This design was run with modified .lib files in place of the original ASAP7 PDK's. Gate delays, capacitances and power were changed (see the excerpt below), so these are not the results of the original ASAP7. The PDK's .lef, .gds and wire RC files are unchanged.

**config.mk**
```make
export PLATFORM = asap7
export DESIGN_NAME = fb_access_arbiter_flat
export DESIGN_NICKNAME = d
export VERILOG_FILES = /design/src/rtl/fb_access_arbiter_if.sv /design/src/rtl/fb_access_arbiter.sv /design/src/flat_wrapper.sv
export SDC_FILE = /design/constraint.sdc
export NUM_CORES = 1
export LEC_CHECK = 0
export BC_NLDM_LIB_FILES = /design/modified/asap7sc7p5t_AO_RVT_FF_nldm_211120.lib /design/modified/asap7sc7p5t_INVBUF_RVT_FF_nldm_220122.lib /design/modified/asap7sc7p5t_OA_RVT_FF_nldm_211120.lib /design/modified/asap7sc7p5t_SIMPLE_RVT_FF_nldm_211120.lib /design/modified/asap7sc7p5t_SEQ_RVT_FF_nldm_220123.lib
export BUFFER_PORTS_ARGS = -buffer_cell BUFx4_ASAP7_75t_R
export CELL_PAD_IN_SITES_DETAIL_PLACEMENT = 0
export CELL_PAD_IN_SITES_GLOBAL_PLACEMENT = 2
export CORE_MARGIN = 3
export CORE_UTILIZATION = 41
export CORNER = BC
export DETAILED_ROUTE_END_ITERATION = 10
export GPL_TIMING_DRIVEN = 0
export PLACE_DENSITY_LB_ADDON = 0.25
export SLEW_MARGIN = 20
export SYNTH_ARGS = -nofsm -noshare
export SYNTH_HDL_FRONTEND = slang
export SYNTH_SLANG_ARGS = --single-unit
```
**constraint.sdc**
```tcl
# times in ps, capacitances in fF
create_clock -name CLK_SYS -period 430 [get_ports CLK_SYS]
set_input_delay 43 -clock CLK_SYS [delete_from_list [all_inputs] [get_ports CLK_SYS]]
set_output_delay 43 -clock CLK_SYS [all_outputs]
set_load 2 [all_outputs]
```
**src/rtl/fb_access_arbiter_if.sv**
```systemverilog
// rtl/fb_access_arbiter_if.sv - video/CPU/fill/RAM signal bundle for fb_access_arbiter
interface fb_access_arbiter_if #(
  parameter int ADDR_W = 15,
  parameter int DATA_W = 8
);
  logic              VID_REQ;
  logic [ADDR_W-1:0] VID_ADDR;
  logic [DATA_W-1:0] VID_DATA;
  logic              VID_VALID;
  logic              VID_MISS;
  logic              CPU_WR;
  logic [ADDR_W-1:0] CPU_ADDR;
  logic [DATA_W-1:0] CPU_DATA;
  logic              CPU_FULL;
  logic              CPU_ERR;
  logic              FILL_START;
  logic [DATA_W-1:0] FILL_COLOR;
  logic              FILL_BUSY;
  logic              FILL_DONE;
  logic [ADDR_W-1:0] RAM_ADDR;
  logic              RAM_WE;
  logic [DATA_W-1:0] RAM_WDATA;
  logic [DATA_W-1:0] RAM_RDATA;

  modport slave (
    input  VID_REQ, VID_ADDR, CPU_WR, CPU_ADDR, CPU_DATA, FILL_START, FILL_COLOR, RAM_RDATA,
    output VID_DATA, VID_VALID, VID_MISS, CPU_FULL, CPU_ERR, FILL_BUSY, FILL_DONE,
           RAM_ADDR, RAM_WE, RAM_WDATA
  );

  modport master (
    output VID_REQ, VID_ADDR, CPU_WR, CPU_ADDR, CPU_DATA, FILL_START, FILL_COLOR, RAM_RDATA,
    input  VID_DATA, VID_VALID, VID_MISS, CPU_FULL, CPU_ERR, FILL_BUSY, FILL_DONE,
           RAM_ADDR, RAM_WE, RAM_WDATA
  );
endinterface

```
**src/rtl/fb_access_arbiter.sv**
```systemverilog
// rtl/fb_access_arbiter.sv - fixed-priority framebuffer RAM arbiter (video > CPU queue > fill)
// Optional starvation guard for queued CPU writes: FB_ARB_STARVE_GUARD_EN.
module fb_access_arbiter #(
  parameter int ADDR_W     = 15,
  parameter int DATA_W     = 8,
  parameter int FB_DEPTH   = 19200,
  parameter int BASE_ADDR  = 4096,
  parameter int FIFO_DEPTH = 4,
  parameter int STARVE_MAX = 64
) (
  input logic CLK_SYS,
  input logic RESET,
  fb_access_arbiter_if.slave bus
);

  localparam int PTR_W = (FIFO_DEPTH > 1) ? $clog2(FIFO_DEPTH) : 1;
  localparam int CNT_W = PTR_W + 1;
  localparam logic [ADDR_W-1:0] BASE    = ADDR_W'(BASE_ADDR);
  localparam logic [ADDR_W-1:0] FB_SIZE = ADDR_W'(FB_DEPTH);
  localparam logic [ADDR_W-1:0] FB_LAST = ADDR_W'(FB_DEPTH - 1);

  typedef enum logic {IDLE, RUN} fill_state_t;

  logic [ADDR_W-1:0] q_addr [FIFO_DEPTH];
  logic [DATA_W-1:0] q_data [FIFO_DEPTH];
  logic [PTR_W-1:0]  rd_ptr, wr_ptr;
  logic [CNT_W-1:0]  count;
  logic              q_empty, q_full;

  fill_state_t       state, state_n;
  logic [ADDR_W-1:0] fill_ctr, fill_ctr_n;
  logic [DATA_W-1:0] color, color_n;
  logic              done_n, done_q;

  logic [ADDR_W-1:0] addr_q, ram_addr_c, offset;
  logic [DATA_W-1:0] ram_wdata_c;
  logic              ram_we_c, vid_gnt, pop, fill_gnt, force_cpu;
  logic              in_range, push, drop, err_q, vid_valid_q;

  assign q_empty = (count == '0);
  assign q_full  = (count == CNT_W'(FIFO_DEPTH));

`ifdef FB_ARB_STARVE_GUARD_EN
  localparam int WAIT_W = $clog2(STARVE_MAX + 1);
  logic [WAIT_W-1:0] wait_ctr;

  assign force_cpu = !q_empty && (wait_ctr >= WAIT_W'(STARVE_MAX));

  always_ff @(posedge CLK_SYS) begin
    if (RESET)
      wait_ctr <= '0;
    else if (pop)
      wait_ctr <= '0;
    else if (!q_empty && (wait_ctr < WAIT_W'(STARVE_MAX)))
      wait_ctr <= wait_ctr + WAIT_W'(1);
  end
`else
  // Strict priority: video is never pre-empted (expression is constant 0).
  assign force_cpu = (STARVE_MAX < 0);
`endif

  // One requester per cycle; RESET blocks every grant so nothing reaches the RAM mid-reset.
  always_comb begin
    vid_gnt     = 1'b0;
    pop         = 1'b0;
    fill_gnt    = 1'b0;
    ram_addr_c  = addr_q;
    ram_we_c    = 1'b0;
    ram_wdata_c = '0;
    if (!RESET) begin
      if (bus.VID_REQ && !force_cpu) begin
        vid_gnt    = 1'b1;
        ram_addr_c = bus.VID_ADDR;
      end else if (!q_empty) begin
        pop         = 1'b1;
        ram_we_c    = 1'b1;
        ram_addr_c  = q_addr[rd_ptr];
        ram_wdata_c = q_data[rd_ptr];
      end else if (state == RUN) begin
        fill_gnt    = 1'b1;
        ram_we_c    = 1'b1;
        ram_addr_c  = fill_ctr;
        ram_wdata_c = color;
      end
    end
  end

  assign offset   = bus.CPU_ADDR - BASE;
  assign in_range = (bus.CPU_ADDR >= BASE) && (offset < FB_SIZE);
  assign push     = bus.CPU_WR && in_range && (!q_full || pop);
  assign drop     = bus.CPU_WR && !push;

  always_ff @(posedge CLK_SYS) begin
    if (push) begin
      q_addr[wr_ptr] <= offset;
      q_data[wr_ptr] <= bus.CPU_DATA;
    end
  end

  always_comb begin
    state_n    = state;
    fill_ctr_n = fill_ctr;
    color_n    = color;
    done_n     = 1'b0;
    case (state)
      IDLE: begin
        if (bus.FILL_START) begin
          state_n    = RUN;
          fill_ctr_n = '0;
          color_n    = bus.FILL_COLOR;
        end
      end
      RUN: begin
        if (fill_gnt) begin
          if (fill_ctr == FB_LAST) begin
            state_n = IDLE;
            done_n  = 1'b1;
          end else begin
            fill_ctr_n = fill_ctr + ADDR_W'(1);
          end
        end
      end
      default: state_n = IDLE;
    endcase
  end

  always_ff @(posedge CLK_SYS) begin
    if (RESET) begin
      rd_ptr      <= '0;
      wr_ptr      <= '0;
      count       <= '0;
      err_q       <= 1'b0;
      addr_q      <= '0;
      vid_valid_q <= 1'b0;
      state       <= IDLE;
      fill_ctr    <= '0;
      color       <= '0;
      done_q      <= 1'b0;
    end else begin
      if (push) wr_ptr <= wr_ptr + PTR_W'(1);
      if (pop)  rd_ptr <= rd_ptr + PTR_W'(1);
      count       <= count + CNT_W'(push) - CNT_W'(pop);
      err_q       <= err_q | drop;
      addr_q      <= ram_addr_c;
      vid_valid_q <= vid_gnt;
      state       <= state_n;
      fill_ctr    <= fill_ctr_n;
      color       <= color_n;
      done_q      <= done_n;
    end
  end

  assign bus.RAM_ADDR  = ram_addr_c;
  assign bus.RAM_WE    = ram_we_c;
  assign bus.RAM_WDATA = ram_wdata_c;
  assign bus.VID_VALID = vid_valid_q;
  assign bus.VID_DATA  = vid_valid_q ? bus.RAM_RDATA : '0;
  assign bus.VID_MISS  = !RESET && force_cpu && bus.VID_REQ;
  assign bus.CPU_FULL  = q_full;
  assign bus.CPU_ERR   = err_q;
  assign bus.FILL_BUSY = (state == RUN);
  assign bus.FILL_DONE = done_q;

endmodule

```
**src/flat_wrapper.sv**
```systemverilog
// flat-port wrapper written by rule: the top's interface ports become plain ports
module fb_access_arbiter_flat 
#(
  parameter int ADDR_W     = 15,
  parameter int DATA_W     = 8,
  parameter int FB_DEPTH   = 19200,
  parameter int BASE_ADDR  = 4096,
  parameter int FIFO_DEPTH = 4,
  parameter int STARVE_MAX = 64
)
  (CLK_SYS, RESET, bus_VID_REQ, bus_VID_ADDR, bus_CPU_WR, bus_CPU_ADDR, bus_CPU_DATA, bus_FILL_START, bus_FILL_COLOR, bus_RAM_RDATA, bus_VID_DATA, bus_VID_VALID, bus_VID_MISS, bus_CPU_FULL, bus_CPU_ERR, bus_FILL_BUSY, bus_FILL_DONE, bus_RAM_ADDR, bus_RAM_WE, bus_RAM_WDATA);
  fb_access_arbiter_if #(.ADDR_W(ADDR_W), .DATA_W(DATA_W)) bus_i ();
  input logic CLK_SYS;
  input logic RESET;
  input wire logic [$bits(bus_i.VID_REQ)-1:0] bus_VID_REQ;
  input wire logic [$bits(bus_i.VID_ADDR)-1:0] bus_VID_ADDR;
  input wire logic [$bits(bus_i.CPU_WR)-1:0] bus_CPU_WR;
  input wire logic [$bits(bus_i.CPU_ADDR)-1:0] bus_CPU_ADDR;
  input wire logic [$bits(bus_i.CPU_DATA)-1:0] bus_CPU_DATA;
  input wire logic [$bits(bus_i.FILL_START)-1:0] bus_FILL_START;
  input wire logic [$bits(bus_i.FILL_COLOR)-1:0] bus_FILL_COLOR;
  input wire logic [$bits(bus_i.RAM_RDATA)-1:0] bus_RAM_RDATA;
  output wire logic [$bits(bus_i.VID_DATA)-1:0] bus_VID_DATA;
  output wire logic [$bits(bus_i.VID_VALID)-1:0] bus_VID_VALID;
  output wire logic [$bits(bus_i.VID_MISS)-1:0] bus_VID_MISS;
  output wire logic [$bits(bus_i.CPU_FULL)-1:0] bus_CPU_FULL;
  output wire logic [$bits(bus_i.CPU_ERR)-1:0] bus_CPU_ERR;
  output wire logic [$bits(bus_i.FILL_BUSY)-1:0] bus_FILL_BUSY;
  output wire logic [$bits(bus_i.FILL_DONE)-1:0] bus_FILL_DONE;
  output wire logic [$bits(bus_i.RAM_ADDR)-1:0] bus_RAM_ADDR;
  output wire logic [$bits(bus_i.RAM_WE)-1:0] bus_RAM_WE;
  output wire logic [$bits(bus_i.RAM_WDATA)-1:0] bus_RAM_WDATA;
  assign bus_i.VID_REQ = bus_VID_REQ;
  assign bus_i.VID_ADDR = bus_VID_ADDR;
  assign bus_i.CPU_WR = bus_CPU_WR;
  assign bus_i.CPU_ADDR = bus_CPU_ADDR;
  assign bus_i.CPU_DATA = bus_CPU_DATA;
  assign bus_i.FILL_START = bus_FILL_START;
  assign bus_i.FILL_COLOR = bus_FILL_COLOR;
  assign bus_i.RAM_RDATA = bus_RAM_RDATA;
  assign bus_VID_DATA = bus_i.VID_DATA;
  assign bus_VID_VALID = bus_i.VID_VALID;
  assign bus_VID_MISS = bus_i.VID_MISS;
  assign bus_CPU_FULL = bus_i.CPU_FULL;
  assign bus_CPU_ERR = bus_i.CPU_ERR;
  assign bus_FILL_BUSY = bus_i.FILL_BUSY;
  assign bus_FILL_DONE = bus_i.FILL_DONE;
  assign bus_RAM_ADDR = bus_i.RAM_ADDR;
  assign bus_RAM_WE = bus_i.RAM_WE;
  assign bus_RAM_WDATA = bus_i.RAM_WDATA;
  fb_access_arbiter #(.ADDR_W(ADDR_W), .DATA_W(DATA_W), .FB_DEPTH(FB_DEPTH), .BASE_ADDR(BASE_ADDR), .FIFO_DEPTH(FIFO_DEPTH), .STARVE_MAX(STARVE_MAX)) u_core (.CLK_SYS(CLK_SYS), .RESET(RESET), .bus(bus_i));
endmodule
```
**asap7_excerpts/config.mk**
```make
# Some lines of asap7/config.mk
# The design's config.mk overrides what is set with ?=.
export DONT_USE_CELLS          = *x1p*_ASAP7* *xp*_ASAP7*
export DONT_USE_CELLS          += SDF* ICG*
export IO_PLACER_H             ?= M4
export IO_PLACER_V             ?= M5
export PLACE_DENSITY ?= 0.60
export MIN_ROUTING_LAYER       ?= M2
export MIN_CLK_ROUTING_LAYER   ?= M4
export MAX_ROUTING_LAYER       ?= M7
```
**asap7_excerpts/tech.lef**
```lef
# Some lines of asap7/lef/asap7_tech_1x_201209.lef
LAYER M2
  TYPE ROUTING ;
  DIRECTION HORIZONTAL ;
  WIDTH 0.018 ;
  PITCH 0.045 0.036 ;
END M2
LAYER M3
  TYPE ROUTING ;
  DIRECTION VERTICAL ;
  PITCH 0.036 ;
  WIDTH 0.018 ;
END M3
LAYER M4
  TYPE ROUTING ;
  DIRECTION HORIZONTAL ;
  PITCH 0.048 ;
  WIDTH 0.024 ;
END M4
LAYER M5
  TYPE ROUTING ;
  DIRECTION VERTICAL ;
  PITCH 0.048 ;
  WIDTH 0.024 ;
END M5
LAYER M6
  TYPE ROUTING ;
  DIRECTION HORIZONTAL ;
  PITCH 0.064 ;
  WIDTH 0.032 ;
END M6
LAYER M7
  TYPE ROUTING ;
  DIRECTION VERTICAL ;
  PITCH 0.064 ;
  WIDTH 0.032 ;
  TYPE ROUTING ;
  DIRECTION VERTICAL ;
END M7
# Some lines of asap7/lef/asap7sc7p5t_28_R_1x_220121a.lef
SITE asap7sc7p5t
  CLASS CORE ;
  SIZE 0.054 BY 0.270 ;
END asap7sc7p5t
```
**asap7_excerpts/setRC.tcl**
```tcl
# Some lines of asap7/setRC.tcl
# Resistance in kohm and capacitance in fF, per um of wire. Final timing uses extracted values instead.
set_layer_rc -layer M2 -resistance 4.62311E-02 -capacitance 1.84542E-01
set_layer_rc -layer M3 -resistance 3.63251E-02 -capacitance 1.53955E-01
set_layer_rc -layer M4 -resistance 2.03083E-02 -capacitance 1.89434E-01
set_layer_rc -layer M5 -resistance 1.93005E-02 -capacitance 1.71593E-01
set_layer_rc -layer M6 -resistance 1.18619E-02 -capacitance 1.76146E-01
set_layer_rc -layer M7 -resistance 1.25311E-02 -capacitance 1.47030E-01
set_wire_rc -signal -resistance 3.23151E-02 -capacitance 1.73323E-01
set_wire_rc -clock -resistance 5.13971E-02 -capacitance 1.44549E-01
```
**asap7_excerpts/modified/cells.lib**
```liberty
/* modified .lib: these are not the original PDK's values */
/* Excerpt of the modified library that the flow read. It holds, for a selection of cell families,
   the type with the most total area after synthesis (run 1). Some cells of the worst setup path
   after layout (run 1) are included. Some of that path's arcs have their delay table, with only the
   index points near the path's slews and loads. The other tables are samples, cut to their first
   index points. All files have the units and conditions of the first. Other cells, attributes and
   tables are omitted. */
/* /design/modified/asap7sc7p5t_AO_RVT_FF_nldm_211120.lib (modified) */
library (asap7sc7p5t_AO_RVT_FF_nldm_211120) {
  delay_model : table_lookup;
  capacitive_load_unit (1,ff);
  leakage_power_unit : "1pW";
  time_unit : "1ps";
  voltage_unit : "1V";
  nom_voltage : 0.77;
  lu_table_template (delay_template_7x7_x1) {
    variable_1 : input_net_transition;
    variable_2 : total_output_net_capacitance;
  }
  cell (AO21x1_ASAP7_75t_R) {
    area : 0.08748;
    leakage_power () {
      value : 108.26;
    }
    pin (Y) {
      direction : output;
      function : "(A1 * A2) + (B)";
      timing () {
        related_pin : "A1";
        timing_sense : positive_unate;
        timing_type : combinational;
        cell_rise (delay_template_7x7_x1) {
          index_1 ("5, 10");
          index_2 ("0.72, 1.44");
          values ( \
            "13.1669, 15.5959", \
            "14.1044, 16.5374" \
          );
        }
      }
    }
    pin (A1) {
      direction : input;
      capacitance : 0.725409;
    }
    pin (A2) {
      direction : input;
      capacitance : 0.741982;
    }
    pin (B) {
      direction : input;
      capacitance : 0.742322;
    }
  }
}
/* /design/modified/asap7sc7p5t_INVBUF_RVT_FF_nldm_220122.lib (modified) */
library (asap7sc7p5t_INVBUF_RVT_FF_nldm_211120) {
  lu_table_template (delay_template_7x7_x1) {
    variable_1 : input_net_transition;
    variable_2 : total_output_net_capacitance;
  }
  cell (BUFx2_ASAP7_75t_R) {
    area : 0.0729;
    leakage_power () {
      value : 88.7182;
    }
    pin (Y) {
      direction : output;
      function : "A";
    }
    pin (A) {
      direction : input;
      capacitance : 0.530879;
    }
  }
  cell (BUFx4_ASAP7_75t_R) {
    area : 0.10206;
    pin (Y) {
      direction : output;
      function : "A";
      timing () {
        related_pin : "A";
        timing_sense : positive_unate;
        timing_type : combinational;
        cell_rise (delay_template_7x7_x1) {
          index_1 ("5, 10, 20, 40");
          index_2 ("2.88, 5.76, 11.52");
          values ( \
            "17.4035, 19.9908, 24.354", \
            "18.9081, 21.5574, 25.9599", \
            "21.9311, 24.4969, 28.8475", \
            "26.9547, 29.5617, 33.9519" \
          );
        }
      }
    }
    pin (A) {
      direction : input;
      capacitance : 0.535409;
    }
  }
  cell (INVx1_ASAP7_75t_R) {
    area : 0.04374;
    leakage_power () {
      value : 27.3976;
    }
    pin (Y) {
      direction : output;
      function : "!A";
      timing () {
        related_pin : "A";
        timing_sense : negative_unate;
        timing_type : combinational;
        cell_fall (delay_template_7x7_x1) {
          index_1 ("20, 40");
          index_2 ("2.88, 5.76, 11.52");
          values ( \
            "18.2358, 26.9865, 43.733", \
            "23.7418, 34.6074, 51.9518" \
          );
        }
      }
    }
    pin (A) {
      direction : input;
      capacitance : 0.957202;
    }
  }
}
/* /design/modified/asap7sc7p5t_OA_RVT_FF_nldm_211120.lib (modified) */
library (asap7sc7p5t_OA_RVT_FF_nldm_211120) {
  lu_table_template (delay_template_7x7_x1) {
    variable_1 : input_net_transition;
    variable_2 : total_output_net_capacitance;
  }
  power_lut_template (power_template_7x7_x1) {
    variable_1 : input_transition_time;
    variable_2 : total_output_net_capacitance;
  }
  cell (OA21x2_ASAP7_75t_R) {
    area : 0.10206;
    leakage_power () {
      value : 162.198;
    }
    pin (Y) {
      direction : output;
      function : "(A1 * B) + (A2 * B)";
      timing () {
        related_pin : "A1";
        timing_sense : positive_unate;
        timing_type : combinational;
        cell_rise (delay_template_7x7_x1) {
          index_1 ("5, 10");
          index_2 ("1.44, 2.88, 5.76");
          values ( \
            "14.0443, 16.3166, 20.209", \
            "15.3566, 17.6295, 21.5188" \
          );
        }
      }
      internal_power () {
        related_pin : "B";
        when : "(!A1 * A2)";
        rise_power (power_template_7x7_x1) {
          index_1 ("5, 10, 20");
          index_2 ("1.44, 2.88");
          values ( \
            "0.223311, 0.233645", \
            "0.217243, 0.226891", \
            "0.212351, 0.219256" \
          );
        }
      }
    }
    pin (A1) {
      direction : input;
      capacitance : 0.816231;
    }
    pin (A2) {
      direction : input;
      capacitance : 0.856007;
    }
    pin (B) {
      direction : input;
      capacitance : 0.839944;
    }
  }
}
/* /design/modified/asap7sc7p5t_SIMPLE_RVT_FF_nldm_211120.lib (modified) */
library (asap7sc7p5t_SIMPLE_RVT_FF_nldm_250407) {
  lu_table_template (delay_template_7x7) {
    variable_1 : input_net_transition;
    variable_2 : total_output_net_capacitance;
  }
  power_lut_template (power_template_7x7) {
    variable_1 : input_transition_time;
    variable_2 : total_output_net_capacitance;
  }
  cell (AND2x2_ASAP7_75t_R) {
    area : 0.08748;
    cell_leakage_power : 121.548;
    leakage_power () {
      value : 121.548;
    }
    pin (Y) {
      direction : output;
      function : "(A * B)";
      timing () {
        related_pin : "B";
        timing_sense : positive_unate;
        timing_type : combinational;
        cell_fall (delay_template_7x7) {
          index_1 ("5, 10, 20");
          index_2 ("5.76, 11.52");
          values ( \
            "19.7931, 26.6803", \
            "21.4224, 28.3285", \
            "24.59, 31.4876" \
          );
        }
      }
    }
    pin (A) {
      direction : input;
      capacitance : 0.718219;
    }
    pin (B) {
      direction : input;
      capacitance : 0.732804;
    }
  }
  cell (FAx1_ASAP7_75t_R) {
    area : 0.20412;
    cell_leakage_power : 238.505;
    leakage_power () {
      value : 238.505;
    }
    pin (CON) {
      direction : output;
      function : "(!A * !B) + (!A * !CI) + (!B * !CI)";
      timing () {
        related_pin : "A";
        timing_sense : negative_unate;
        timing_type : combinational;
        cell_rise (delay_template_7x7) {
          index_1 ("5, 10, 20");
          index_2 ("0.72, 1.44, 2.88");
          values ( \
            "18.2599, 23.1738, 32.8935", \
            "20.0205, 24.9509, 34.6995", \
            "23.2411, 28.1713, 37.9444" \
          );
        }
      }
    }
    pin (SN) {
      direction : output;
      function : "(A * B * !CI) + (A * !B * CI) + (!A * B * CI) + (!A * !B * !CI)";
    }
    pin (A) {
      direction : input;
      capacitance : 1.85938;
    }
    pin (B) {
      direction : input;
      capacitance : 2.0402;
    }
    pin (CI) {
      direction : input;
      capacitance : 1.50267;
    }
  }
  cell (NAND2x1_ASAP7_75t_R) {
    area : 0.08748;
    cell_leakage_power : 93.4692;
    leakage_power () {
      value : 93.4692;
    }
    pin (Y) {
      direction : output;
      function : "(!A) + (!B)";
      timing () {
        related_pin : "A";
        timing_sense : negative_unate;
        timing_type : combinational;
        cell_rise (delay_template_7x7) {
          index_1 ("5, 10");
          index_2 ("0.72, 1.44");
          values ( \
            "8.68553, 10.9281", \
            "10.5213, 12.7772" \
          );
        }
      }
      internal_power () {
        related_pin : "B";
        rise_power (power_template_7x7) {
          index_1 ("5, 10, 20");
          index_2 ("0.72, 1.44, 2.88");
          values ( \
            "0.349639, 0.382269, 0.412124", \
            "0.318892, 0.347201, 0.380129", \
            "0.308021, 0.324957, 0.347678" \
          );
        }
      }
    }
    pin (A) {
      direction : input;
      capacitance : 1.41346;
    }
    pin (B) {
      direction : input;
      capacitance : 1.41552;
    }
  }
  cell (NOR2x1_ASAP7_75t_R) {
    area : 0.08748;
    cell_leakage_power : 40.8269;
    leakage_power () {
      value : 40.8269;
    }
    pin (Y) {
      direction : output;
      function : "(!A * !B)";
      timing () {
        related_pin : "B";
        timing_sense : negative_unate;
        timing_type : combinational;
        cell_rise (delay_template_7x7) {
          index_1 ("10, 20, 40");
          index_2 ("0.72, 1.44");
          values ( \
            "11.0996, 14.2395", \
            "13.7693, 17.9728", \
            "17.346, 22.8098" \
          );
        }
      }
    }
    pin (A) {
      direction : input;
      capacitance : 1.22017;
    }
    pin (B) {
      direction : input;
      capacitance : 1.23669;
    }
  }
  cell (OR2x2_ASAP7_75t_R) {
    area : 0.08748;
    cell_leakage_power : 135.635;
    leakage_power () {
      value : 135.635;
    }
    pin (Y) {
      direction : output;
      function : "(A) + (B)";
    }
    pin (A) {
      direction : input;
      capacitance : 0.740614;
    }
    pin (B) {
      direction : input;
      capacitance : 0.737934;
    }
  }
  cell (OR3x1_ASAP7_75t_R) {
    area : 0.08748;
    pin (Y) {
      direction : output;
      function : "(A) + (B) + (C)";
      timing () {
        related_pin : "A";
        timing_sense : positive_unate;
        timing_type : combinational;
        cell_fall (delay_template_7x7) {
          index_1 ("20, 40, 80, 160");
          index_2 ("0.72, 1.44");
          values ( \
            "35.1056, 39.1644", \
            "42.1878, 46.3843", \
            "52.7179, 56.9993", \
            "68.695, 73.3038" \
          );
        }
      }
    }
    pin (A) {
      direction : input;
      capacitance : 0.843267;
    }
    pin (B) {
      direction : input;
      capacitance : 0.791011;
    }
    pin (C) {
      direction : input;
      capacitance : 0.833686;
    }
  }
  cell (TIELOx1_ASAP7_75t_R) {
    area : 0.04374;
    cell_leakage_power : 1.74409;
    leakage_power () {
      value : 1.74409;
    }
    pin (L) {
      direction : output;
      function : "0";
    }
  }
  cell (XNOR2x2_ASAP7_75t_R) {
    area : 0.16038;
    cell_leakage_power : 146.647;
    leakage_power () {
      value : 146.647;
    }
    pin (Y) {
      direction : output;
      function : "(A * B) + (!A * !B)";
      timing () {
        related_pin : "A";
        timing_sense : non_unate;
        timing_type : combinational;
        cell_rise (delay_template_7x7) {
          index_1 ("5, 10, 20");
          index_2 ("1.44, 2.88");
          values ( \
            "21.9794, 24.3829", \
            "23.2041, 25.6133", \
            "25.3477, 27.7538" \
          );
        }
      }
    }
    pin (A) {
      direction : input;
      capacitance : 1.2554;
    }
    pin (B) {
      direction : input;
      capacitance : 1.17663;
    }
  }
}
/* /design/modified/asap7sc7p5t_SEQ_RVT_FF_nldm_220123.lib (modified) */
library (asap7sc7p5t_SEQ_RVT_FF_nldm_220123) {
  lu_table_template (delay_template_7x7) {
    variable_1 : input_net_transition;
    variable_2 : total_output_net_capacitance;
  }
  power_lut_template (passive_power_template_7x1) {
    variable_1 : input_transition_time;
  }
  cell (DFFHQNx1_ASAP7_75t_R) {
    area : 0.2916;
    leakage_power () {
      value : 254.68;
    }
    pin (QN) {
      direction : output;
      function : "IQN";
      timing () {
        related_pin : "CLK";
        timing_sense : non_unate;
        timing_type : rising_edge;
        cell_rise (delay_template_7x7) {
          index_1 ("10, 20");
          index_2 ("0.72, 1.44, 2.88");
          values ( \
            "41.6868, 45.5708, 52.0052", \
            "44.7122, 48.6455, 55.0714" \
          );
        }
      }
    }
    pin (CLK) {
      direction : input;
      capacitance : 0.51157;
      internal_power () {
        when : "(!D * !QN)";
        fall_power (passive_power_template_7x1) {
          index_1 ("5, 10, 20");
          values ( \
            "1.29929, 1.2888, 1.27947" \
          );
        }
      }
    }
    pin (D) {
      direction : input;
      capacitance : 0.608923;
    }
    ff (IQN,IQNN) {
      clocked_on : "CLK";
      next_state : "!D";
    }
  }
}
```
The following results are with the modified .lib, not the original.
-- Yosys cells after proc, flatten, opt, wreduce, memory -nomap -nowiden
Memories as Yosys holds them, arrays and structs flattened. A register that Yosys moved wholly into a read port is not among the register bits.
Index checks and enable logic that the tools add are counted.
- output and inout port bits: 38
- memories: 2
- bits in latches: 0
- ROM bits: 0
- memory bits (writable): 92
- flip-flop bits (word level): 49
- eq/ne operators: 5
- add/sub/neg operators: 6
- mux-type cells: 35
- multipliers: 0
- bitwise operators: 3
- shifts and indexed selects: 0
- divide/modulo/power cells: 0
- reductions and logical operators: 11
- $lt $le $gt $ge: 2
- memory list (name ; words ; width ; read ports ; clocked after memory_dff ; wr ports ; line ; text):
    u_core.q_addr ; 4 ; 15 ; 1 ; 1 ; 1 ; fb_access_arbiter.sv:24 ; logic [ADDR_W-1:0] q_addr [FIFO_DEPTH];
    u_core.q_data ; 4 ; 8 ; 1 ; 1 ; 1 ; fb_access_arbiter.sv:25 ; logic [DATA_W-1:0] q_data [FIFO_DEPTH];
- operators by type and width (operator ; count):
    15-bit 2-to-1 mux ; 7
    8-bit 2-to-1 mux ; 5
    15-bit case mux with 2 select lines ; 1
    1-bit 2-to-1 mux ; 17
    15-bit by 1-bit adder with 15-bit output (second input constant) ; 1
    15-bit equality test (second input constant) ; 1
    15-bit by 13-bit greater-or-equal comparator with 1-bit output (second input constant) ; 1
    15-bit < comparator (second input constant) ; 1
    15-bit by 13-bit subtractor with 15-bit output (second input constant) ; 1
    2-bit 2-to-1 mux ; 4
    2-bit inequality test (second input constant) ; 3
    2-bit by 1-bit adder with 2-bit output (second input constant) ; 2
    1-bit logical AND ; 4
    3-bit by 1-bit adder with 3-bit output ; 1
    3-bit equality test (second input constant) ; 1
    3-bit zero test ; 1
    3-bit AND reduction ; 1
    3-bit OR reduction ; 1
    3-bit by 1-bit subtractor with 3-bit output ; 1
    1-bit zero test ; 2
    1-bit inverter ; 2
    1-bit case mux with 2 select lines ; 1
    2-bit AND reduction ; 1
    1-bit logical OR ; 1
    1-bit bitwise OR ; 1

-- Longest topological paths before layout
Gate-level depths: netlist (run 1).
- depth after elaboration: 9
- mapped depth: 9
- depth with buffers taken out: 8

-- Worst setup path before layout (run 1)
Ideal clock, no wire load.
- path kind: input-to-reg
- from: in bus_CPU_ADDR[13]
- to: reg u_core.count[2]
- stages on the path: 9
- arrival time: 299.8 ps
- setup slack: 112.4 ps
- path buffers: 1
- library setup time: 17.7 ps
- cell sequence: BUFx2 OR3x1 NAND3x1 NOR3x1 AND2x2 FAx1 XNOR2x2 XNOR2x2 AND2x2
- longest elaborated chain between the ends: 7
- RTL lines (element ; line ; text):
    from (decl) ; flat_wrapper.sv:18 ; input wire logic [$bits(bus_i.CPU_ADDR)-1:0] bus_CPU_ADDR;
    15-bit by 13-bit subtractor with 15-bit output ; fb_access_arbiter.sv:88 ; assign offset = bus.CPU_ADDR - BASE;
    15-bit < comparator ; fb_access_arbiter.sv:89 ; assign in_range = (bus.CPU_ADDR >= BASE) && (offset < FB_SIZE);
    1-bit logical AND * ; fb_access_arbiter.sv:89 ;
    1-bit logical AND * (2 in a row) ; fb_access_arbiter.sv:90 ; assign push = bus.CPU_WR && in_range && (!q_full || pop);
    3-bit by 1-bit adder with 3-bit output * ; fb_access_arbiter.sv:142 ; count <= count + CNT_W'(push) - CNT_W'(pop);
    3-bit by 1-bit subtractor with 3-bit output * ; fb_access_arbiter.sv:142 ;
    to (signal assigned) ; fb_access_arbiter.sv:142 ;
    to (decl) ; fb_access_arbiter.sv:27 ; logic [CNT_W-1:0] count;
Every way passes the cells marked *; elsewhere a longest branch is shown, timed or not.
A chain may end at the register's enable or synchronous reset.

-- Final worst setup path (run 1)
- from: reg u_core.state (netlist: u_core.bus.FILL_BUSY)
- to: out bus_RAM_ADDR[13]
- longest elaborated chain between the ends: 4
- RTL lines (element ; line ; text):
    from (decl) ; fb_access_arbiter.sv:30 ; fill_state_t state, state_n;
    from (signal assigned) ; fb_access_arbiter.sv:146 ; state <= state_n;
    15-bit 2-to-1 mux ; fb_access_arbiter.sv:79 ; end else if (state == RUN) begin
    15-bit 2-to-1 mux ; fb_access_arbiter.sv:74 ; end else if (!q_empty) begin
    15-bit 2-to-1 mux ; fb_access_arbiter.sv:71 ; if (bus.VID_REQ && !force_cpu) begin
    15-bit 2-to-1 mux ; fb_access_arbiter.sv:70 ; if (!RESET) begin
    to (decl) ; flat_wrapper.sv:30 ; output wire logic [$bits(bus_i.RAM_ADDR)-1:0] bus_RAM_ADDR;
No other way between the ends.

-- Use of the excerpt's cells after synthesis (run 1)
- instances and area (cell ; count ; area (µm²)):
    DFFHQNx1 ; 143 ; 41.699
    NAND2x1 ; 149 ; 13.035
    OA21x2 ; 113 ; 11.533
    AO21x1 ; 61 ; 5.336
    BUFx2 ; 61 ; 4.447
    OR2x2 ; 39 ; 3.412
    INVx1 ; 67 ; 2.931
    NOR2x1 ; 26 ; 2.274
    AND2x2 ; 24 ; 2.100
    OR3x1 ; 13 ; 1.137
    XNOR2x2 ; 4 ; 0.642
    FAx1 ; 1 ; 0.204
    TIELOx1 ; 1 ; 0.044
    types not in the excerpt (24) ; 157 ; 19.391
    total ; 859 ; 108.184

-- Slew, load and delay along the final worst setup path (run 1)
Loads are pin plus wire capacitance. Wire resistance can move a delay away from a plain table lookup.
- path kind: reg-to-output
- launch clock arrival: 59.3 ps
- arc by arc (cell ; arc ; transitions ; input wire delay (ps) ; input transition (ps) ; fanout ; load (fF) ; cell delay (ps) ; arrival at the output (ps)):
    DFFHQNx1 ; CLK->QN ; rise->rise ; 0.0 ; 13.4 ; 1 ; 0.63 ; 42.2 ; 101.6
    BUFx2 ; A->Y ; rise->rise ; 0.1 ; 13.8 ; 8 ; 9.87 ; 25.6 ; 127.3
    INVx1 ; A->Y ; rise->fall ; 0.3 ; 33.3 ; 6 ; 7.29 ; 35.9 ; 163.4
    OR3x1 ; A->Y ; fall->fall ; 1.8 ; 55.0 ; 1 ; 0.76 ; 46.3 ; 211.6
    AND2x2 ; B->Y ; fall->fall ; 0.0 ; 15.3 ; 5 ; 6.58 ; 23.6 ; 235.3
    BUFx2 ; A->Y ; fall->fall ; 1.0 ; 21.4 ; 10 ; 14.21 ; 32.7 ; 268.9
    NOR2x1 ; B->Y ; fall->rise ; 1.1 ; 39.8 ; 1 ; 0.91 ; 18.7 ; 288.7
    OR2x2 ; A->Y ; rise->rise ; 0.1 ; 23.8 ; 1 ; 1.15 ; 30.4 ; 319.2
    BUFx4 ; A->Y ; rise->rise ; 0.2 ; 11.7 ; 1 ; 2.32 ; 18.8 ; 338.2
- arrival time: 338.5 ps
- data required time: 387.0 ps
- setup slack: 48.5 ps

The following results are with the modified .lib, not the original.
==> results.txt, run 1 <==
Synth cell types - 37
Die H - 22.2 um
Net count, final - 1046
overall die width - 22.2 um
Post-DP HPWL - 2.13 mm
Worst Path Required - 387 ps
CTS tree - built
Sequential Area - 41.7 sq um
M3 WL - 1.31 mm
r2r setup slk - 129 ps
status - finished, final reports clean
Die ar. - 495 sq um
top_reg_cell synth - DFFHQNx1
CP Buf/Inv Count - 4
critical path class - reg -> out
Slowest-stage cell, CP - OR3x1
number of global-route vias before repair - 7083
CP most frequent cell - BUFx2
Slew @ Worst Pin - 83.0 ps
DR vias - 7979
count leader, synth - NAND2x1
Worst setup SP type - flop
drt wl/cell - 2.53 um
Max-Cap Viols - 0
Rel. slew slack - 0.741
Critical Path, Cell by Cell - BUFx2 -> INVx1 -> OR3x1 -> AND2x2 -> BUFx2 -> NOR2x1 -> OR2x2 -> BUFx4
crit-path max FO - 10
worst r2r src - u_core.count[1]
Clock Sinks - 143
CTS Buf Count - 17
Area contributors post-synth - DFFHQNx1, NAND2x1, OA21x2
syn_area_per_cell - 0.126 sq um
CTS clk-pin slew, worst paths - 13 ps
Post-Syn Area - 108 sq um
largest net degree at the start of global routing - 17
Routed Wire Length - 2.83 mm
All-Layer GR Usage - 0.0668
GPL Wtd Cong - 0.542
Critical path origin - u_core.bus.FILL_BUSY
clock buffer depth - 2
TNS Setup - 0 ps
final hold slack - 3.30 ps
Yosys reg bits - 143
Worst Setup End Kind - primary output
port bufs - 91
R2R Path End - u_core.count[2]
io pins - 97
total congestion overflow - 0
Post-synth ARST share - 0
DRT Pass-1 Iters - 4
Critical Path Stages - 8
DRC viols - 0
Worst Setup EP - bus_RAM_ADDR[13]
starting density of the core - 0.419
worst hold path class - in -> reg
Fill cells - 1395
unrepaired setup endpoints after global routing - false
Seq/Total Area, Yosys - 0.385
Layout area overhead - 18.2%
post-route ant nets - 0
final worst-path cycle share - 0.887
most area-hungry cell type in the Yosys netlist - DFFHQNx1
post_cts resized - 0
layout cell share with drive strength beyond 1 - 0.466
Leakage - 112 nW
first-pass GRT wire length - 4.17 mm
final setup violation count - 0
clk root buf - BUFx4
crit-path max cell delay - 46 ps
Min Clock Period, post-route - 381 ps
syn_nets - 919
ANT cells - 0
Multi-input gate area - 57.9 sq um
Slew Viols, Final - 0
synth cell count leaders - NAND2x1, DFFHQNx1, OA21x2
CTS HTree Levels - 4
cell row count - 59
WP data arrival - 338 ps
routed length on M4 - 222 um
CP top delay family - simple AND/OR/NAND/NOR gates
min-delay src - bus_CPU_ADDR[0]
core area - 258 sq um
number of synthesis warnings - 1
cell count after synthesis - 859
DRT iter0 DRCs - 161
M2 wire length - 1.15 mm
Clock Latency Late Sink - 59 ps
Pwr Density - 23400 nW/um^2
Worst Reg-to-Reg Cells - 9
max frequency - 2.62 GHz
Final Skew - 4.38 ps
Yosys top cell area share - 0.385
Vias/cell - 7.14
peak supply drop - 6.97 mV
Final Hold Fails - 0
report_power, final:
group	leakage, nW	switching (W)	internal [W]	total, W
Sequential	35.9	0.000156	0.00140	0.00156
Clock	5.36	0.000241	0.000344	0.000585
Combinational	70.5	0.000355	0.000499	0.000854
Total	112	0.000752	0.00225	0.00300
routing by layer:
| metal | part of all wire | vias up | global-route usage |
|---|---|---|---|
| M1 | - | 3168 | - |
| M2 | 0.41 | 4348 | 0.148 |
| M3 | 0.46 | 369 | 0.130 |
| M4 | 0.078 | 94 | 0.0236 |
| M5 | 0.049 | 0 | 0.0230 |
| M6 | 0 | 0 | 0 |
| M7 | 0 | - | 0 |
timing repair:
item                                    CTS  global route
endpoints found under the setup margin    0             0
hold buffers                              9             8
setup buffers                             0             0
hold endpoints to repair                 25            20
worst min-delay path by stage:
stage | cells past startpoint | endpoint | slack (ps)
CTS | 2 | u_core.q_addr[2][8] | 0.06
global placement | 2 | u_core.q_data[2][1] | 52
detailed placement | 2 | u_core.q_data[2][3] | 52
finish | 2 | u_core.q_addr[3][0] | 3
floorplan | 1 | u_core.q_addr[2][10] | 45
global route | 2 | u_core.q_addr[3][0] | 0.1
layout make-up:
class	instances	share of cell area
plain buffers	72	0.0439
inverters	67	0.0229
flip-flops and latches	143	0.326
tie cells	1	0.000342
clock inverters	11	0.00787
repair buffers	108	0.0823
clock buffers	21	0.0372
well taps	118	0.0269
multi-input cells	576	0.453
cells in the final DEF, fill, tap and decap left out, drive strengths merged, types with 4 or more instances in the layout:
master / instances
BUF: 201
NAND2: 149
DFFHQN: 143
OA21: 113
INV: 78
AO21: 61
OA211: 51
OR2: 40
NOR2: 26
OAI21: 26
AND2: 24
AND3: 15
AO222: 14
OR3: 13
AO32: 9
OR4: 6
XNOR2: 4
OR5: 4
registers in the layout, indices dropped and copies added, names as in the netlist, 2 cells and up, named ones only:
signal and flops:
u_core.q_addr 60, u_core.fill_ctr 15, u_core.count 3, u_core.color 8
u_core.addr_q 15, u_core.rd_ptr 2, u_core.wr_ptr 2, u_core.q_data 32
kinds of logic (layout without fill, tap and decap cells):
family | Yosys count | in the layout | synth area share
and+or+nand+nor | 286 | 286 | 0.238
adders and majority gates | 1 | 1 | 0.00189
buffers and inverters | 139 | 279 | 0.0790
xor gates and xnor gates | 6 | 6 | 0.00889
other | 1 | 1 | 0.000404
DFF | 143 | 143 | 0.385
AOI/OAI and AO/OA | 283 | 283 | 0.286
through the flow:
step	setup WS [ps]	area, sq um	instances	total power, W	utilization
finish	48.5	128	1117	0.00300	0.496
global route	37.5	128	1117	0.00306	0.496
CTS	49.1	127	1109	0.00301	0.493
detailed placement	94.3	121	1068	0.00244	0.469
global placement	95.4	121	1068	0.00244	0.469
floorplan	112	108	859	0.00230	-
No activity file was read; power rests on OpenSTA's default activity.
==> inputs of run 2 (changes only) <==
--- a/config.mk
+++ b/config.mk
@@ -10,8 +10,9 @@
 export CELL_PAD_IN_SITES_DETAIL_PLACEMENT = 0
 export CELL_PAD_IN_SITES_GLOBAL_PLACEMENT = 2
 export CORE_MARGIN = 3
-export CORE_UTILIZATION = 41
+export CORE_UTILIZATION = 42
 export CORNER = BC
+export CTS_BUF_LIST = BUFx8_ASAP7_75t_R
 export DETAILED_ROUTE_END_ITERATION = 10
 export GPL_TIMING_DRIVEN = 0
 export PLACE_DENSITY_LB_ADDON = 0.25
The following results are with the modified .lib, not the original.
==> run 2 against run 1 <==
First-iteration DRC count shrank 24%; register-to-register slack lost 4 ps; sequential cell count is the same; sequential power is essentially flat; worst hold slack gained 7.7 ps; utilization grew 0.34 points; clock skew is essentially flat; non-clock buffer count shrank 17; maximum frequency grew 2.3%; sequential share of layout area grew 0.78 points; total power shrank 5.5%; largest power group unchanged.
==> results.txt, run 2 (same netlist as run 1, synthesis figures left out) <==
min-delay src - bus_CPU_DATA[0]
All-Layer GR Usage - 0.0700
Slew Viols, Final - 0
post-route ant nets - 0
CTS HTree Levels - 4
most frequent cells in the layout - NAND2x1, DFFHQNx1, OA21x2
overall die width - 22.0 um
total congestion overflow - 0
register share of total power - 0.550
final setup violation count - 0
Layout area overhead - 15.5%
status - finished, final reports clean
DRC viols - 0
Comb power frac - 0.301
Clock Latency Late Sink - 47 ps
largest net degree at the start of global routing - 17
starting density of the core - 0.432
first-pass GRT wire length - 4.25 mm
Clock Sinks - 143
Worst Hold Depth - 2
Int Pwr - 0.00210 W
clock buffer depth - 2
sw power - 0.000733 W
Largest regs - u_core.q_addr (60), u_core.q_data (32)
ANT cells - 0
Pwr Density - 22700 nW/um^2
TNS Setup - 0 ps
Rel. slew slack - 0.732
port bufs - 91
final worst-path cycle share - 0.867
post_cts resized - 0
Final Skew - 4.33 ps
io pins - 97
clock power share - 0.148
DR vias - 7899
number of global-route vias before repair - 7467
Worst setup SP type - flop
clk root buf - BUFx8
WP data arrival - 330 ps
crit-path max FO - 10
Die H - 22.0 um
CTS Hold Buffers Added - 0
layout cell share with drive strength beyond 1 - 0.456
worst hold path class - in -> reg
Most flops, register - u_core.q_addr
commonest non-fill, non-tap cell in the layout - NAND2x1
Die ar. - 486 sq um
switching part of the total - 0.259
Net count, final - 1029
Worst Path Required - 387 ps
DRT Pass-1 Iters - 4
critical path class - reg -> out
DRT iter0 DRCs - 123
Slew @ Worst Pin - 85.6 ps
CTS clk-pin slew, worst paths - 19 ps
CTS Buf Count - 17
Critical path origin - u_core.count[1]
Leakage - 109 nW
core area - 250 sq um
r2r setup slk - 126 ps
cell row count - 58
Routed Wire Length - 2.84 mm
max frequency - 2.68 GHz
worst r2r src - u_core.count[1]
Vias/cell - 7.19
Worst Setup End Kind - primary output
peak supply drop - 4.77 mV
worst hold endpoint - u_core.q_data[0][0]
Worst Reg-to-Reg Cells - 9
GPL Wtd Cong - 0.551
final hold slack - 11.0 ps
Min Clock Period, post-route - 373 ps
R2R Path End - u_core.count[2]
setup bufs post-CTS - 0
drt wl/cell - 2.59 um
Max-Cap Viols - 0
CTS tree - built
Post-DP HPWL - 2.13 mm
Final Hold Fails - 0
unrepaired setup endpoints after global routing - false
Largest register FFs - 60
[run 2: cell types whose count changed in the layout (fill, tap and decap cells not counted), sizes merged]
cell / delta
INV: +4
BUF: -21
[run 2: worst max-delay path by stage]
stage / end / depth (start not counted)
2_1_floorplan: u_core.count[2] / 9
3_3_place_gp: u_core.count[2] / 9
3_5_place_dp: u_core.count[2] / 9
4_1_cts: bus_RAM_ADDR[11] / 8
5_1_grt: bus_RAM_ADDR[11] / 8
6_report: bus_RAM_ADDR[13] / 8
[run 2: area by class of cell]
cell class | count | area [sq um]
buffer | 72 | 5.61
clock buffer | 17 | 2.97
clock inverter | 15 | 1.09
fill | 1426 | 125
inverter | 67 | 2.93
multi-input combinational | 576 | 57.9
sequential | 143 | 41.7
tap | 116 | 3.38
tie | 1 | 0.0437
timing repair buffer | 91 | 9.29
[run 2: layer usage]
metal | vias up | global-route usage | routed length [um]
M6 | 0 | 0 | 0
M2 | 4332 | 0.152 | 1140
M3 | 333 | 0.139 | 1340
M7 | - | 0 | 0
M1 | 3134 | - | -
M4 | 98 | 0.0257 | 220
M5 | 2 | 0.0238 | 139
[run 2: power by group through the flow]
stage | clock network (W) | registers (W) | logic [W]
finish | 0.000420 | 0.00156 | 0.000854
global route | 0.000440 | 0.00157 | 0.000893
CTS | 0.000425 | 0.00156 | 0.000858
detailed placement | 0 | 0.00159 | 0.000856
global placement | 0 | 0.00159 | 0.000855
floorplan | 0 | 0.00158 | 0.000717
[run 2: stage by stage]
step           setup slack [ps]  area [sq um]   util  cells  power [W]
2_1_floorplan               112           108      -    859    0.00230
3_3_place_gp               90.6           121  0.483   1066    0.00245
3_5_place_dp               90.2           121  0.483   1066    0.00245
4_1_cts                    57.7           125  0.499   1098    0.00285
5_1_grt                    44.4           125  0.499   1098    0.00290
6_report                   57.2           125  0.499   1098    0.00283
[run 2: worst max-delay path, cell delays in order, from the launching register on]
cell,delay (ps)
DFFHQNx1,50
BUFx2,25
NAND3x1,40
OR3x1,33
AND2x2,24
BUFx2,32
NOR2x1,19
OR2x2,32
BUFx4,20
==> inputs of run 3 (changes only) <==
--- a/config.mk
+++ b/config.mk
@@ -14,7 +14,6 @@
 export CORNER = BC
 export CTS_BUF_LIST = BUFx8_ASAP7_75t_R
 export DETAILED_ROUTE_END_ITERATION = 10
-export GPL_TIMING_DRIVEN = 0
 export PLACE_DENSITY_LB_ADDON = 0.25
 export SLEW_MARGIN = 20
 export SYNTH_ARGS = -nofsm -noshare
==> constraint.sdc (replaced) <==
# times in ps, capacitances in fF
create_clock -name CLK_SYS -period 430 [get_ports CLK_SYS]
set_input_delay 21.5 -clock CLK_SYS [delete_from_list [all_inputs] [get_ports CLK_SYS]]
set_output_delay 21.5 -clock CLK_SYS [all_outputs]
set_load 2 [all_outputs]
The following results are with the modified .lib, not the original.
==> run 3 against run 2 <==
Final area grew 0.41%; sequential power is essentially flat; global-route usage shrank 0.67 points; worst hold slack lost 9.3 ps; routed wire length shrank 9.5%.
==> results.txt, run 3 (same netlist as run 1, synthesis figures left out) <==
status - finished, final reports clean
Vias/cell - 7.21
Worst setup SP type - flop
CTS tree - built
Net count, final - 1029
DRT iter0 DRCs - 124
Largest regs - u_core.q_addr (60), u_core.q_data (32)
R2R Path End - u_core.fill_ctr[9]
Fill cells - 1294
Die ar. - 486 sq um
most frequent cells in the layout - NAND2x1, DFFHQNx1, OA21x2
setup bufs post-CTS - 0
Sequential Area - 41.7 sq um
clock buffer depth - 2
Worst Path Required - 409 ps
Slew Viols, Final - 0
CTS HTree Levels - 4
WP data arrival - 340 ps
TNS Setup - 0 ps
final setup violation count - 0
clk root buf - BUFx8
core area - 250 sq um
worst hold endpoint - u_core.q_data[1][0]
Worst Hold Depth - 3
Slew @ Worst Pin - 162 ps
io pins - 97
Final Hold Fails - 0
routed length on M4 - 214 um
Die H - 22.0 um
Max-Cap Viols - 0
min-delay src - bus_CPU_DATA[0]
starting density of the core - 0.432
Clock Latency Late Sink - 48 ps
final worst-path cycle share - 0.840
worst hold path class - in -> reg
CTS Buf Count - 17
critical path class - reg -> out
All-Layer GR Usage - 0.0633
DRC viols - 0
ANT cells - 0
unrepaired setup endpoints after global routing - false
M3 WL - 1.25 mm
max frequency - 2.77 GHz
first-pass GRT wire length - 3.94 mm
CTS clk-pin slew, worst paths - 13 ps
Final Skew - 5.25 ps
drt wl/cell - 2.34 um
cell area after layout - 125 sq um
Layout area overhead - 15.9%
placed inst area - 118 sq um
port bufs - 95
Leakage - 108 nW
M2 wire length - 1.00 mm
Worst Setup End Kind - primary output
DR vias - 7912
Worst Reg-to-Reg Cells - 7
Largest register FFs - 60
layout cell share with drive strength beyond 1 - 0.462
Most flops, register - u_core.q_addr
Routed Wire Length - 2.57 mm
worst r2r src - u_core.count[0]
crit-path max FO - 70
Post-DP HPWL - 1.89 mm
Rel. slew slack - 0.495
largest net degree at the start of global routing - 71
peak supply drop - 5.73 mV
DRT Pass-1 Iters - 4
r2r setup slk - 105 ps
number of global-route vias before repair - 7413
total congestion overflow - 0
Min Clock Period, post-route - 361 ps
overall die width - 22.0 um
commonest non-fill, non-tap cell in the layout - NAND2x1
cell row count - 58
Pwr Density - 22600 nW/um^2
Multi-input gate area - 58.0 sq um
Clock Sinks - 143
GPL Wtd Cong - 0.536
post-route ant nets - 0
-- run 3: changes by cell type in the layout (fill, tap and decap cells not counted), moves of 2 or more --
cell / delta
OR5x1: -2
BUFx4: +4
OR4x2: +2
BUFx6f: +3
OR5x2: +2
BUFx2: -12
OR4x1: -2
BUFx3: +7
-- run 3: final cells by class --
class                           count  share of cell area
Inverter                           67              0.0235
Clock inverter                     14             0.00860
Tie cell                            1            0.000349
Multi-Input combinational cell    576               0.462
Sequential cell                   143               0.333
Clock buffer                       18              0.0251
Timing Repair Buffer              163               0.121
Tap cell                          116              0.0270
-- run 3: worst max-delay path by stage --
stage,from,to,cells after the start
after floorplan,bus_CPU_ADDR[13],u_core.count[2],9
after global placement,bus_CPU_ADDR[14],u_core.count[2],9
after detailed placement,u_core.count[0],u_core.fill_ctr[9],7
after CTS,u_core.count[1],bus_RAM_ADDR[10],7
after global routing,flop,bus_RAM_ADDR[2],7
final,flop,bus_RAM_ADDR[2],7
-- run 3: what timing repair did --
item	CTS	global route
gates resized for setup	0	0
endpoints found under the hold margin	105	9
hold buffers	46	3
-- run 3: critical path: stages, from the launching register on --
cell and delay, ps:
DFFHQNx2 54, BUFx6f 33, OR2x2 52, OAI21x1 9, AO21x1 28, AO222x2 35, OR2x2 26, BUFx4 19
-- run 3: where the power goes --
part / internal, W / switching (W) / total [W]
sequential: 0.00140 / 0.000166 / 0.00157
combinational: 0.000495 / 0.000346 / 0.000841
clock: 0.000213 / 0.000217 / 0.000430
total: 0.00211 / 0.000729 / 0.00284
-- run 3: metrics by stage --
| stage | total power (W) | util | instances | setup slack (ps) | hold WS, ps |
|---|---|---|---|---|---|
| 4_1_cts | 0.00285 | 0.500 | 1095 | 74.8 | 0.183 |
| 3_5_place_dp | 0.00243 | 0.470 | 1017 | 115 | 43.0 |
| 3_3_place_gp | 0.00242 | 0.470 | 1017 | 121 | 42.9 |
| 5_1_grt | 0.00291 | 0.501 | 1098 | 61.4 | 0.253 |
| 2_1_floorplan | 0.00230 | - | 859 | 134 | 23.8 |
| 6_report | 0.00284 | 0.501 | 1098 | 68.7 | 1.66 |
-- run 3: routing by layer --
layer | track usage | vias up | share of wire
M7 | 0 | - | 0
M6 | 0 | 0 | 0
M5 | 0.0198 | 0 | 0.041
M4 | 0.0226 | 101 | 0.083
M3 | 0.128 | 367 | 0.48
M2 | 0.137 | 4310 | 0.39
M1 | - | 3134 | -
